[src/rtl/nibble_sub_pkg.sv]
// ============================================================================
// Module      : nibble_sub_pkg
// Description : Shared types and constants for the multi-nibble sequential
//               subtractor controller (state encoding, nibble width, counter
//               width helper).
// Revision    : 1.0 - initial release
// ============================================================================
`default_nettype none

package nibble_sub_pkg;

  localparam int NIBBLE_W = 4;

  typedef enum logic [1:0] {
    IDLE = 2'd0,
    RUN  = 2'd1,
    DONE = 2'd2
  } state_t;

  // Counter width for a nibble index 0..n-1. The lower bound of 1 bit keeps
  // the counter a legal vector for degenerate sizes.
  function automatic int cnt_width(input int n);
    return (n < 2) ? 1 : $clog2(n);
  endfunction

endpackage

`default_nettype wire

[src/rtl/nibble_sub_seq_ctrl.sv]
// ============================================================================
// Module      : nibble_sub_seq_ctrl
// Description : FSM and nibble counter for nibble_sub_seq. Produces the
//               load / shift / last strobes used by the datapath.
// Ports       : clk, rst        - clock, synchronous active-high reset
//               in_valid        - operand pair offered
//               out_ready       - consumer takes result
//               o_in_ready      - accepting operands (IDLE)
//               o_out_valid     - result available (DONE)
//               o_load          - operands latched at this edge
//               o_shift         - one nibble processed at this edge (RUN)
//               o_last          - this shift is the final nibble
// Revision    : 1.0 - initial release
// ============================================================================
`default_nettype none

module nibble_sub_seq_ctrl
  import nibble_sub_pkg::*;
#(
  parameter int NIBBLES = 4
) (
  input  logic clk,
  input  logic rst,
  input  logic in_valid,
  input  logic out_ready,
  output logic o_in_ready,
  output logic o_out_valid,
  output logic o_load,
  output logic o_shift,
  output logic o_last
);

  localparam int CW = cnt_width(NIBBLES);

  state_t        r_state;
  state_t        w_state_nxt;
  logic [CW-1:0] r_cnt;

  always_ff @(posedge clk) begin
    if (rst) begin
      r_state <= IDLE;
      r_cnt   <= '0;
    end else begin
      r_state <= w_state_nxt;
      if (o_load) begin
        r_cnt <= '0;
      end else if (o_shift) begin
        r_cnt <= r_cnt + 1'b1;
      end
    end
  end

  always_comb begin
    w_state_nxt = r_state;
    o_in_ready  = 1'b0;
    o_out_valid = 1'b0;
    o_load      = 1'b0;
    o_shift     = 1'b0;
    o_last      = 1'b0;
    case (r_state)
      IDLE: begin
        o_in_ready = 1'b1;
        if (in_valid) begin
          o_load      = 1'b1;
          w_state_nxt = RUN;
        end
      end
      RUN: begin
        o_shift = 1'b1;
        if (r_cnt == CW'(NIBBLES - 1)) begin
          o_last      = 1'b1;
          w_state_nxt = DONE;
        end
      end
      DONE: begin
        o_out_valid = 1'b1;
        if (out_ready) begin
          w_state_nxt = IDLE;
        end
      end
      default: w_state_nxt = IDLE;
    endcase
  end

endmodule

`default_nettype wire

[src/rtl/nibble_sub_seq.sv]
// ============================================================================
// Module      : nibble_sub_seq
// Description : Multi-nibble sequential subtractor controller. Feeds an
//               external 4-bit borrow-ripple subtractor one nibble per cycle,
//               LSB first, chaining the borrow, and returns the full-width
//               difference and final borrow over a valid/ready handshake.
// Ports       : clk, rst                - clock, synchronous active-high reset
//               in_valid/in_ready       - operand handshake
//               op_a, op_b, bin         - minuend, subtrahend, borrow-in
//               sub_a, sub_b, sub_bin   - to the external subtractor
//               sub_d, sub_bout         - from the external subtractor
//               out_valid/out_ready     - result handshake
//               diff, bout              - result and final borrow
//               zero, ovf               - result flags (SUBSEQ_FLAGS_EN only)
// Config      : SUBSEQ_FLAGS_EN - adds the zero / signed-overflow flags.
// Revision    : 1.0 - initial release
// ============================================================================
`default_nettype none

module nibble_sub_seq
  import nibble_sub_pkg::*;
#(
  parameter int NIBBLES = 4
) (
  input  logic                    clk,
  input  logic                    rst,
  input  logic                    in_valid,
  output logic                    in_ready,
  input  logic [4*NIBBLES-1:0]    op_a,
  input  logic [4*NIBBLES-1:0]    op_b,
  input  logic                    bin,
  output logic [NIBBLE_W-1:0]     sub_a,
  output logic [NIBBLE_W-1:0]     sub_b,
  output logic                    sub_bin,
  input  logic [NIBBLE_W-1:0]     sub_d,
  input  logic                    sub_bout,
  output logic                    out_valid,
  input  logic                    out_ready,
  output logic [4*NIBBLES-1:0]    diff,
`ifdef SUBSEQ_FLAGS_EN
  output logic                    zero,
  output logic                    ovf,
`endif
  output logic                    bout
);

  localparam int W = NIBBLE_W * NIBBLES;

  logic         w_load;
  logic         w_shift;
  logic         w_last;
  logic [W-1:0] r_a;
  logic [W-1:0] r_b;
  logic [W-1:0] r_diff;
  logic         r_borrow;
  logic [W-1:0] w_diff_nxt;

  nibble_sub_seq_ctrl #(
    .NIBBLES (NIBBLES)
  ) u_ctrl (
    .clk         (clk),
    .rst         (rst),
    .in_valid    (in_valid),
    .out_ready   (out_ready),
    .o_in_ready  (in_ready),
    .o_out_valid (out_valid),
    .o_load      (w_load),
    .o_shift     (w_shift),
    .o_last      (w_last)
  );

  // Each returned nibble enters at the top; after NIBBLES shifts the first
  // (least significant) nibble has reached the bottom.
  assign w_diff_nxt = {sub_d, r_diff[W-1:NIBBLE_W]};

  always_ff @(posedge clk) begin
    if (rst) begin
      r_a      <= '0;
      r_b      <= '0;
      r_diff   <= '0;
      r_borrow <= 1'b0;
    end else if (w_load) begin
      r_a      <= op_a;
      r_b      <= op_b;
      r_borrow <= bin;
    end else if (w_shift) begin
      r_a      <= r_a >> NIBBLE_W;
      r_b      <= r_b >> NIBBLE_W;
      r_diff   <= w_diff_nxt;
      r_borrow <= sub_bout;
    end
  end

  assign sub_a   = w_shift ? r_a[NIBBLE_W-1:0] : '0;
  assign sub_b   = w_shift ? r_b[NIBBLE_W-1:0] : '0;
  assign sub_bin = w_shift & r_borrow;
  assign diff    = r_diff;
  assign bout    = r_borrow;

`ifdef SUBSEQ_FLAGS_EN
  // Operand sign bits are kept separately because the shift registers have
  // lost them by the time the final difference nibble arrives.
  logic r_a_msb;
  logic r_b_msb;
  logic r_zero;
  logic r_ovf;

  always_ff @(posedge clk) begin
    if (rst) begin
      r_a_msb <= 1'b0;
      r_b_msb <= 1'b0;
      r_zero  <= 1'b0;
      r_ovf   <= 1'b0;
    end else if (w_load) begin
      r_a_msb <= op_a[W-1];
      r_b_msb <= op_b[W-1];
      r_zero  <= 1'b0;
      r_ovf   <= 1'b0;
    end else if (w_last) begin
      r_zero <= (w_diff_nxt == '0);
      r_ovf  <= (r_a_msb ^ r_b_msb) & (r_a_msb ^ w_diff_nxt[W-1]);
    end
  end

  assign zero = r_zero;
  assign ovf  = r_ovf;
`endif

endmodule

`default_nettype wire

[config.mk]
export PLATFORM = asap7
export DESIGN_NAME = nibble_sub_seq
export DESIGN_NICKNAME = d
export VERILOG_FILES = /design/src/rtl/nibble_sub_pkg.sv /design/src/rtl/nibble_sub_seq_ctrl.sv /design/src/rtl/nibble_sub_seq.sv
export SDC_FILE = /design/constraint.sdc
export NUM_CORES = 1
export LEC_CHECK = 0
export ABC_AREA = 1
export BUFFER_PORTS_ARGS = -buffer_cell BUFx2_ASAP7_75t_R
export CORE_ASPECT_RATIO = 0.75
export CORE_MARGIN = 3
export CORE_UTILIZATION = 49
export CORNER = TC
export DETAILED_ROUTE_END_ITERATION = 10
export PLACE_DENSITY = 0.88
export SKIP_LAST_GASP = 1
export SYNTH_ARGS = -nofsm -noshare
export SYNTH_HDL_FRONTEND = slang
export SYNTH_SLANG_ARGS = --single-unit
[constraint.sdc]
# times in ps, capacitances in fF
create_clock -name clk -period 210 [get_ports clk]
set_input_delay 21 -clock clk [delete_from_list [all_inputs] [get_ports clk]]
set_output_delay 21 -clock clk [all_outputs]
set_load 1 [all_outputs]
==> impl_metrics.toml, run 1 <==
[global_route]
grt_pass1_vias = 2813
grt-ovfl-total = 0
grt_pass1_wl_mm = 1.42
grt_max_degree = 34
grt_usage_pct = 4.98

[drt]
dr_total_vias = 3080
wl_per_cell_um = 2.04
drtIter0Drc = 33
wirelength_m2_um = 332
drc_errors = 0
first_pass_iters = 4
viasPerCell = 6.12
m3_length_um = 522
ant_nets = 0
totalWireLength_mm = 1.03
wl_m4_um = 101

[critical_path]
crit_path_top_delay_cell = "DFFHQNx1"
required_ps = 252
cp-end-kind = "flop"
worst_setup_path_start_kind = "flop"
r2r_slack_ps = -32
criticalPathCategory = "reg2reg"
worst_path_most_repeated_cell = "BUFx6f"
crit_chain = "BUFx3 > BUFx6f > INVx3 > AO21x2 > BUFx6f > BUFx12f > NAND2x2 > AOI21x1"
worst-path-max-fanout = 8
slowest_delay_ps = 72
cp.arrival_ps = 284

[cells_and_area]
n_fill_cell = 281
fin_util_pct = 74.3
final_nets = 490
drive_gt1_share_pct = 55.0
num_antenna_cells = 0
area_delta_synth_final_pct = 45.8

[clock_network]
cts_buffers = 5
insertion_delay_ps = 60
cts_tree = "done"
clock-sinks = 53
htreeDepth = 2
clk_pin_slew_worst_paths_ps = 53
root_buffer = "BUFx2"
clk_path_buf_depth = 2

[power]
p_leak_nw = 50.3
peakVddDrop_uv = 6960
p_per_area_mw_per_mm2 = 14700

[synth]
yosysMostFrequentCell = "DFFHQNx1"
yosys_warnings = 1
synth.distinct_cells = 21
synthCells = 279
yosysTopAreaCellShare_pct = 41.7
synth_area_um2 = 37.1
synth_top_cells_by_count = "DFFHQNx1 (53), INVx1 (52), AOI22x1 (33), OA21x2 (33), AOI21x1 (26)"
synth_seq_area_share_pct = 41.7
synth_area_leaders = "DFFHQNx1 (42%), AOI22x1 (13%), OA21x2 (9.1%), AOI21x1 (8.2%), INVx1 (6.1%)"
synthesis.nets = 321
synth_area_per_cell_um2 = 0.133
synth-async-reset-ratio_pct = 0
ys_ff_latch = 53
synth_ff_type = "DFFHQNx1"
synth_area_leader_cell = "DFFHQNx1"

[sta]
max-slew-margin-rel_pct = 70.2
setup_slack_ps = -32.4
tns_ps = -1257
max_freq_ghz = 4.13
fin_crit_sh_pct = 115
setup_viol = 56
grt_setup_unrepaired = "true"
hold_viol_final = 0
worst-slew-pin-transition_ps = 95.5
finClkSkew_ps = 8.40
holdWs_ps = 1.19
min_period_ps = 242
drv_slew = 0

[floorplanning]
die_area_um2 = 217
core_area_um2 = 72.8
dieHeight_um = 13.5
start_util_pct = 51.0
die_x_um = 16.0
fp-row-count = 27
ioPinCount = 70

[status]
status = "finished with violations"
violations = "setup timing"

[place]
dp_hpwl_um = 629
port_buffers = 69
place.gp.congestion = 0.538

[run]
maxCapViolations = 0

[min_path]
hp-class = "in2reg"
area by class of cell:
type / instances / area [um^2] / share of cell area, %
Sequential cell: 53 / 15.5 / 28.6
Multi-Input combinational cell: 151 / 17.6 / 32.5
Clock inverter: 1 / 0.0729 / 0.135
Inverter: 56 / 2.58 / 4.77
Timing Repair Buffer: 181 / 15.9 / 29.4
Clock buffer: 7 / 0.919 / 1.70
Tap cell: 54 / 1.57 / 2.91
registers in the layout, indices dropped and copies added (netlist names):
name and count:
bout 1, u_ctrl.r_state 2, r_a 16, r_b 16
u_ctrl.r_cnt 2, diff 16
kinds of logic (layout without fill, tap and decap cells):
family / count (synthesis) / in the layout / share of synthesized area (%)
compound gates: 94 / 94 / 30.7
buf+inv: 75 / 245 / 13.2
simple gates: 56 / 56 / 14.0
flops: 53 / 53 / 41.7
xor+xnor: 1 / 1 / 0.432
layer usage:
layer / track usage [%] / share of wire [%]
M2: 9.67 / 32
M3: 10.4 / 51
M4: 1.83 / 9.8
M5: 2.20 / 6.7
M6: 0 / 0
M7: 0 / 0
power by group:
part	total (W)	internal (W)	switching (W)
combinational	0.000273	0.000137	0.000136
clock	0.000180	0.0000822	0.0000974
sequential	0.000344	0.000333	0.0000104
critical path: cells and delay by family, from the launching register on:
kind,cells,cell delay (ps)
DFF,1,72
buffers and inverters,5,104
AOI/OAI and AO/OA,2,29
and+or+nand+nor,1,11
worst paths after layout:
kind | from | end | cells past startpoint
worst max-delay path | u_ctrl.r_state[1] | r_a[6] | 8
worst min-delay path | rst | u_ctrl.r_state[1] | 4
worst max register to register | u_ctrl.r_state[1] | r_a[6] | 8
worst min register to register | r_b[11] | r_b[7] | 3
stage by stage:
step           worst slack (ps)  instance area [um^2]  cells  power, W
2_1_floorplan              5.17                  37.1    279  0.000509
3_3_place_gp               14.0                  43.4    400  0.000549
3_5_place_dp               9.54                  43.4    400  0.000551
4_1_cts                   -26.9                  50.9    489  0.000754
5_1_grt                   -42.1                  54.1    503  0.000816
6_report                  -32.4                  54.1    503  0.000796
cell usage in the layout, fill, tap and decap left out, types with 14 or more instances in the layout:
cell      instances
BUFx2           148
DFFHQNx1         53
AOI22x1          33
INVx1            51
NAND2x1          14
OA21x2           33
BUFx6f           19
NOR2x1           22
AOI21x1          26
repair_timing:
| action | CTS | global route |
|---|---|---|
| endpoints found under the setup margin | 12 | 64 |
| gates cloned | 1 | 7 |
| endpoints found under the hold margin | 40 | 0 |
| resized for setup | 9 | 43 |
| setup buffers | 4 | 7 |
| pin swaps | 2 | 25 |
| hold buffers | 76 | 0 |
Note: power is estimated with default switching activity, not from simulation.
==> run 2: changes to the inputs <==
- CORE_UTILIZATION: 49 -> 50
- SYNTH_HIERARCHICAL: default -> 1
- SYNTH_MINIMUM_KEEP_SIZE: default -> 0
==> run 2 against run 1 <==
Effect of this change: the flow still finishes with violations (setup timing); sequential power decreased by 5.8%; routed wire length increased by 1.9%; register-to-register slack got worse by 18 ps; synthesized area increased by 7.2%; worst setup slack got worse by 18 ps; non-clock buffer count decreased by 21; synthesized cell count increased by 14%; die area increased by 3.0%; hold slack improved by 1.4 ps; fmax decreased by 7.0%; largest cell class unchanged.
==> impl_metrics.toml, run 2 <==
[status]
status = "finished with violations"
violations = "setup timing"

[critical_path]
crit_chain = "BUFx6f > INVx4 > NOR2x2 > INVx4 > BUFx6f > NOR2x1 > BUFx3"
cp.arrival_ps = 239
crit_path_top_delay_cell = "DFFHQNx2"
required_ps = 189
worst_setup_path_start_kind = "flop"
cp-end-kind = "primary output"
crit_buf_inv = 5
slowest_delay_ps = 72
cpLargestDelayFamily = "buffers and inverters"
criticalPathCategory = "reg2out"
worst-path-max-fanout = 4

[synth]
synthCells = 319
yosys_warnings = 33
synth_area_um2 = 39.8
synthesis.nets = 361
synth_area_per_cell_um2 = 0.125

[sta]
max-slew-margin-rel_pct = 68.8
max_freq_ghz = 3.84
setup_viol = 60
setup_slack_ps = -50.5
min_period_ps = 260
drv_slew = 0
finClkSkew_ps = 6.62
fin_crit_sh_pct = 124
grt_setup_unrepaired = "true"
hold_viol_final = 0
worst-slew-pin-transition_ps = 99.8
holdWs_ps = 2.59

[floorplanning]
die_x_um = 16.3
ioPinCount = 70
start_util_pct = 53.2
core_area_um2 = 74.8
die_area_um2 = 224
fp-row-count = 27
dieHeight_um = 13.7

[place]
port_buffers = 69
dp_hpwl_um = 708
place.gp.congestion = 0.529

[global_route]
grt_pass1_vias = 3178
grt_max_degree = 28
grt-ovfl-total = 0
grt_usage_pct = 5.39
grt_pass1_wl_mm = 1.58

[drt]
drc_errors = 0
dr_total_vias = 3303
first_pass_iters = 4
m3_length_um = 502
ant_nets = 0
drtIter0Drc = 71
wl_m4_um = 116
routed.top_layer = "M5"
wl_per_cell_um = 2.01
viasPerCell = 6.34
totalWireLength_mm = 1.05
wirelength_m2_um = 348

[clock_network]
clk_pin_slew_worst_paths_ps = 47
clock-sinks = 53
htreeDepth = 2
cts_tree = "done"
insertion_delay_ps = 59
clk_path_buf_depth = 2
cts_buffers = 5
root_buffer = "BUFx2"

[cells_and_area]
drive_gt1_share_pct = 49.3
area_delta_synth_final_pct = 42.2
n_fill_cell = 344
mostFrequentLayoutCells = "BUFx2 (121), AOI21x1 (63), DFFHQNx1 (52)"
layout_commonest_cell = "BUFx2"
register_area_um2 = 15.5
num_antenna_cells = 0
multi_input_area_um2 = 21.8
final_nets = 508

[run]
maxCapViolations = 0

[power]
peakVddDrop_uv = 4160
p_total_w = 0.000659
p_leak_nw = 54.1
p_per_area_mw_per_mm2 = 11700

[min_path]
hp-class = "in2reg"
-- run 2: cell type report --
cell class	instances	area share, %
Tap cell	54	2.78
Timing Repair inverter	1	0.258
Sequential cell	53	27.4
Clock buffer	8	1.11
Inverter	45	4.10
Multi-Input combinational cell	200	38.5
Timing Repair Buffer	160	25.9
-- run 2: metrics by stage --
stage	cell area (um^2)	util (%)	setup TNS, ps	cells	worst slack (ps)
final	56.5	75.6	-2517	521	-50.5
after global routing	56.5	75.6	-2945	521	-60.1
after CTS	54.8	73.2	-2208	517	-46.9
after detailed placement	46.9	62.7	-1116	439	-31.1
after global placement	46.9	62.7	-880	439	-25.0
after floorplan	40.4	-	-1584	319	-36.0
-- run 2: power by group --
| part | switching [W] | internal, W | leakage [nW] |
|---|---|---|---|
| Combinational | 0.000104 | 0.0000958 | 41.7 |
| Sequential | 0.00000858 | 0.000316 | 11.8 |
| Clock | 0.0000921 | 0.0000423 | 0.614 |
-- run 2: metal layers --
metal / up-vias / GRT usage [%]
M7: - / 0
M6: 0 / 0
M5: 0 / 2.48
M4: 63 / 2.77
M3: 174 / 10.3
M2: 1762 / 10.8
M1: 1304 / -
-- run 2: final timing paths --
path                     start               to  slack, ps  cells past startpoint
min                        rst  u_ctrl/r_cnt[1]          3                      5
max          u_ctrl/r_state[1]          sub_bin        -50                      7
min reg2reg             r_b[4]           r_b[0]         64                      3
max reg2reg  u_ctrl/r_state[1]           r_b[0]        -50                      9
-- run 2: worst min-delay path, delay by kind of cell --
| kind | cells | cell delay [ps] |
|---|---|---|
| AOI/OAI and AO/OA | 2 | 17 |
| buffers and inverters | 3 | 44 |
-- run 2: what timing repair did --
action,CTS,global route
setup endpoints to repair,59,61
pin swaps,8,24
hold endpoints to repair,41,0
gates resized for setup,54,30
gates cloned,6,2
hold buffers,56,0
setup buffers,9,3
==> run 3: changes to the inputs <==
- clock period: 210 -> 220 ps (I/O delays scaled with it)
==> run 3 against run 2 <==
Effect of this change: the run still ends with setup timing unresolved; sequential share of layout area fell by 0.22 points; non-clock buffer count up 7; register-to-register slack improved by 12 ps; clock skew down 1.5 ps; cell count up 1.2%; combinational power is 4% lower; design area increased by 0.83%; core utilization is 0.62 points higher; clock power down 9%; sequential power fell by 4%; largest power group unchanged.
==> impl_metrics.toml, run 3 (synthesized netlist as in run 2, its figures left out) <==
[status]
status = "finished with violations"
violations = "setup timing"

[critical_path]
required_ps = 198
reg2reg_depth = 9
cp.arrival_ps = 237
criticalPathCategory = "reg2out"
worst_setup_path_start_kind = "flop"
cp-end-kind = "primary output"
worst-path-max-fanout = 5
crit_path_top_delay_cell = "DFFHQNx2"
crit_chain = "BUFx6f > INVx4 > NOR2x2 > INVx4 > BUFx12f > NOR2x1 > BUFx3"
slowest_delay_ps = 71
worst_path_most_repeated_cell = "INVx4"

[power]
p_leak_nw = 54.6
p_total_w = 0.000624
power_switching_w = 0.000192
clkPwrFrac_pct = 19.6
internal-power_w = 0.000432
seq_power_share_pct = 49.7
peakVddDrop_uv = 4470
power_frac_comb_pct = 30.7
p_per_area_mw_per_mm2 = 10900
p_sw_share_pct = 30.7

[cells_and_area]
multi_input_area_um2 = 21.9
num_antenna_cells = 0
finalNonFillerCells = 527
final_nets = 514
register_area_um2 = 15.5
n_fill_cell = 329
mostFrequentLayoutCells = "BUFx2 (122), AOI21x1 (63), DFFHQNx1 (52)"
area_delta_synth_final_pct = 43.3
drive_gt1_share_pct = 50.5
layout_commonest_cell = "BUFx2"

[sta]
holdWs_ps = 11.5
hold_viol_final = 0
fin_crit_sh_pct = 118
setup_viol = 60
tns_ps = -1899
max_freq_ghz = 3.86
finClkSkew_ps = 5.11
min_period_ps = 259
drv_slew = 0
worst-slew-pin-transition_ps = 61.5
grt_setup_unrepaired = "true"
max-slew-margin-rel_pct = 80.8
setup_slack_ps = -38.8

[floorplanning]
dieHeight_um = 13.7
die_area_um2 = 224
start_util_pct = 53.2
fp-row-count = 27
core_area_um2 = 74.8
ioPinCount = 70
die_x_um = 16.3

[drt]
wl_m4_um = 131
drc_errors = 0
first_pass_iters = 4
ant_nets = 0
drtIter0Drc = 67
viasPerCell = 6.08
m3_length_um = 485
totalWireLength_um = 978
wirelength_m2_um = 322
wl_per_cell_um = 1.86
dr_total_vias = 3204

[global_route]
m2_usage_pct = 10.1
grt-ovfl-total = 0
m4_usage_pct = 3.31
top_usage_layer = "M3"
grt_usage_pct = 5.31
grt_pass1_vias = 3157
gr-usage-m3_pct = 10.8
grt_max_degree = 26
grt_pass1_wl_mm = 1.55

[clock_network]
clk_path_buf_depth = 2
htreeDepth = 2
clk_pin_slew_worst_paths_ps = 44
insertion_delay_ps = 57
clock-sinks = 53
root_buffer = "BUFx2"
cts_buffers = 5
cts_tree = "done"

[run]
maxCapViolations = 0

[place]
port_buffers = 69
dp_hpwl_um = 703
place.gp.congestion = 0.531
dp_cells = 447

[min_path]
hp-class = "in2reg"
min_path_cells = 5
run 3: what timing repair did:
item / CTS / global route
hold endpoints to repair: 40 / 0
hold buffers: 56 / 0
setup buffers: 11 / 2
resized for setup: 53 / 23
gates cloned: 4 / 1
pin swaps: 29 / 6
endpoints found under the setup margin: 59 / 60
run 3: area by class of cell:
cell class                      instances  share of cell area (%)
Clock buffer                            8                    1.02
Inverter                               45                    4.04
Multi-Input combinational cell        200                    38.5
Sequential cell                        53                    27.1
Tap cell                               54                    2.76
Timing Repair Buffer                  167                    26.5
run 3: power groups by stage:
stage | Combinational (W) | Sequential (W) | Clock (W)
CTS | 0.000185 | 0.000309 | 0.000122
detailed placement | 0.000142 | 0.000322 | 0
floorplan | 0.000106 | 0.000322 | 0
finish | 0.000192 | 0.000310 | 0.000122
global route | 0.000201 | 0.000311 | 0.000133
global placement | 0.000140 | 0.000322 | 0
run 3: worst paths after layout:
kind / start / endpoint / slack [ps]
worst max register to register: u_ctrl/r_state[1] / r_b[8] / -38
worst min register to register: r_b[5] / r_b[1] / 64
worst max-delay path: u_ctrl/r_state[1] / sub_bin / -39
worst min-delay path: in_valid / u_ctrl/r_cnt[0] / 12
run 3: through the flow:
step                      area (um^2)  utilization (%)  setup WS, ps
after floorplan                  40.4                -         -26.0
after global placement           47.8             63.9         -26.3
after detailed placement         47.8             63.9         -29.9
after CTS                        56.2             75.1         -38.7
after global routing             57.0             76.2         -50.8
final                            57.0             76.2         -38.8
run 3: worst max-delay path, delay by kind of cell, from the launching register on:
kind / cells / cell delay [ps]
and+or+nand+nor: 2 / 23
buffers and inverters: 5 / 85
DFF: 1 / 71
run 3: layer usage:
layer,part of all wire (%),vias up
M7,0,-
M6,0,0
M5,4.0,0
M4,13,55
M3,50,165
M2,33,1668
M1,-,1316
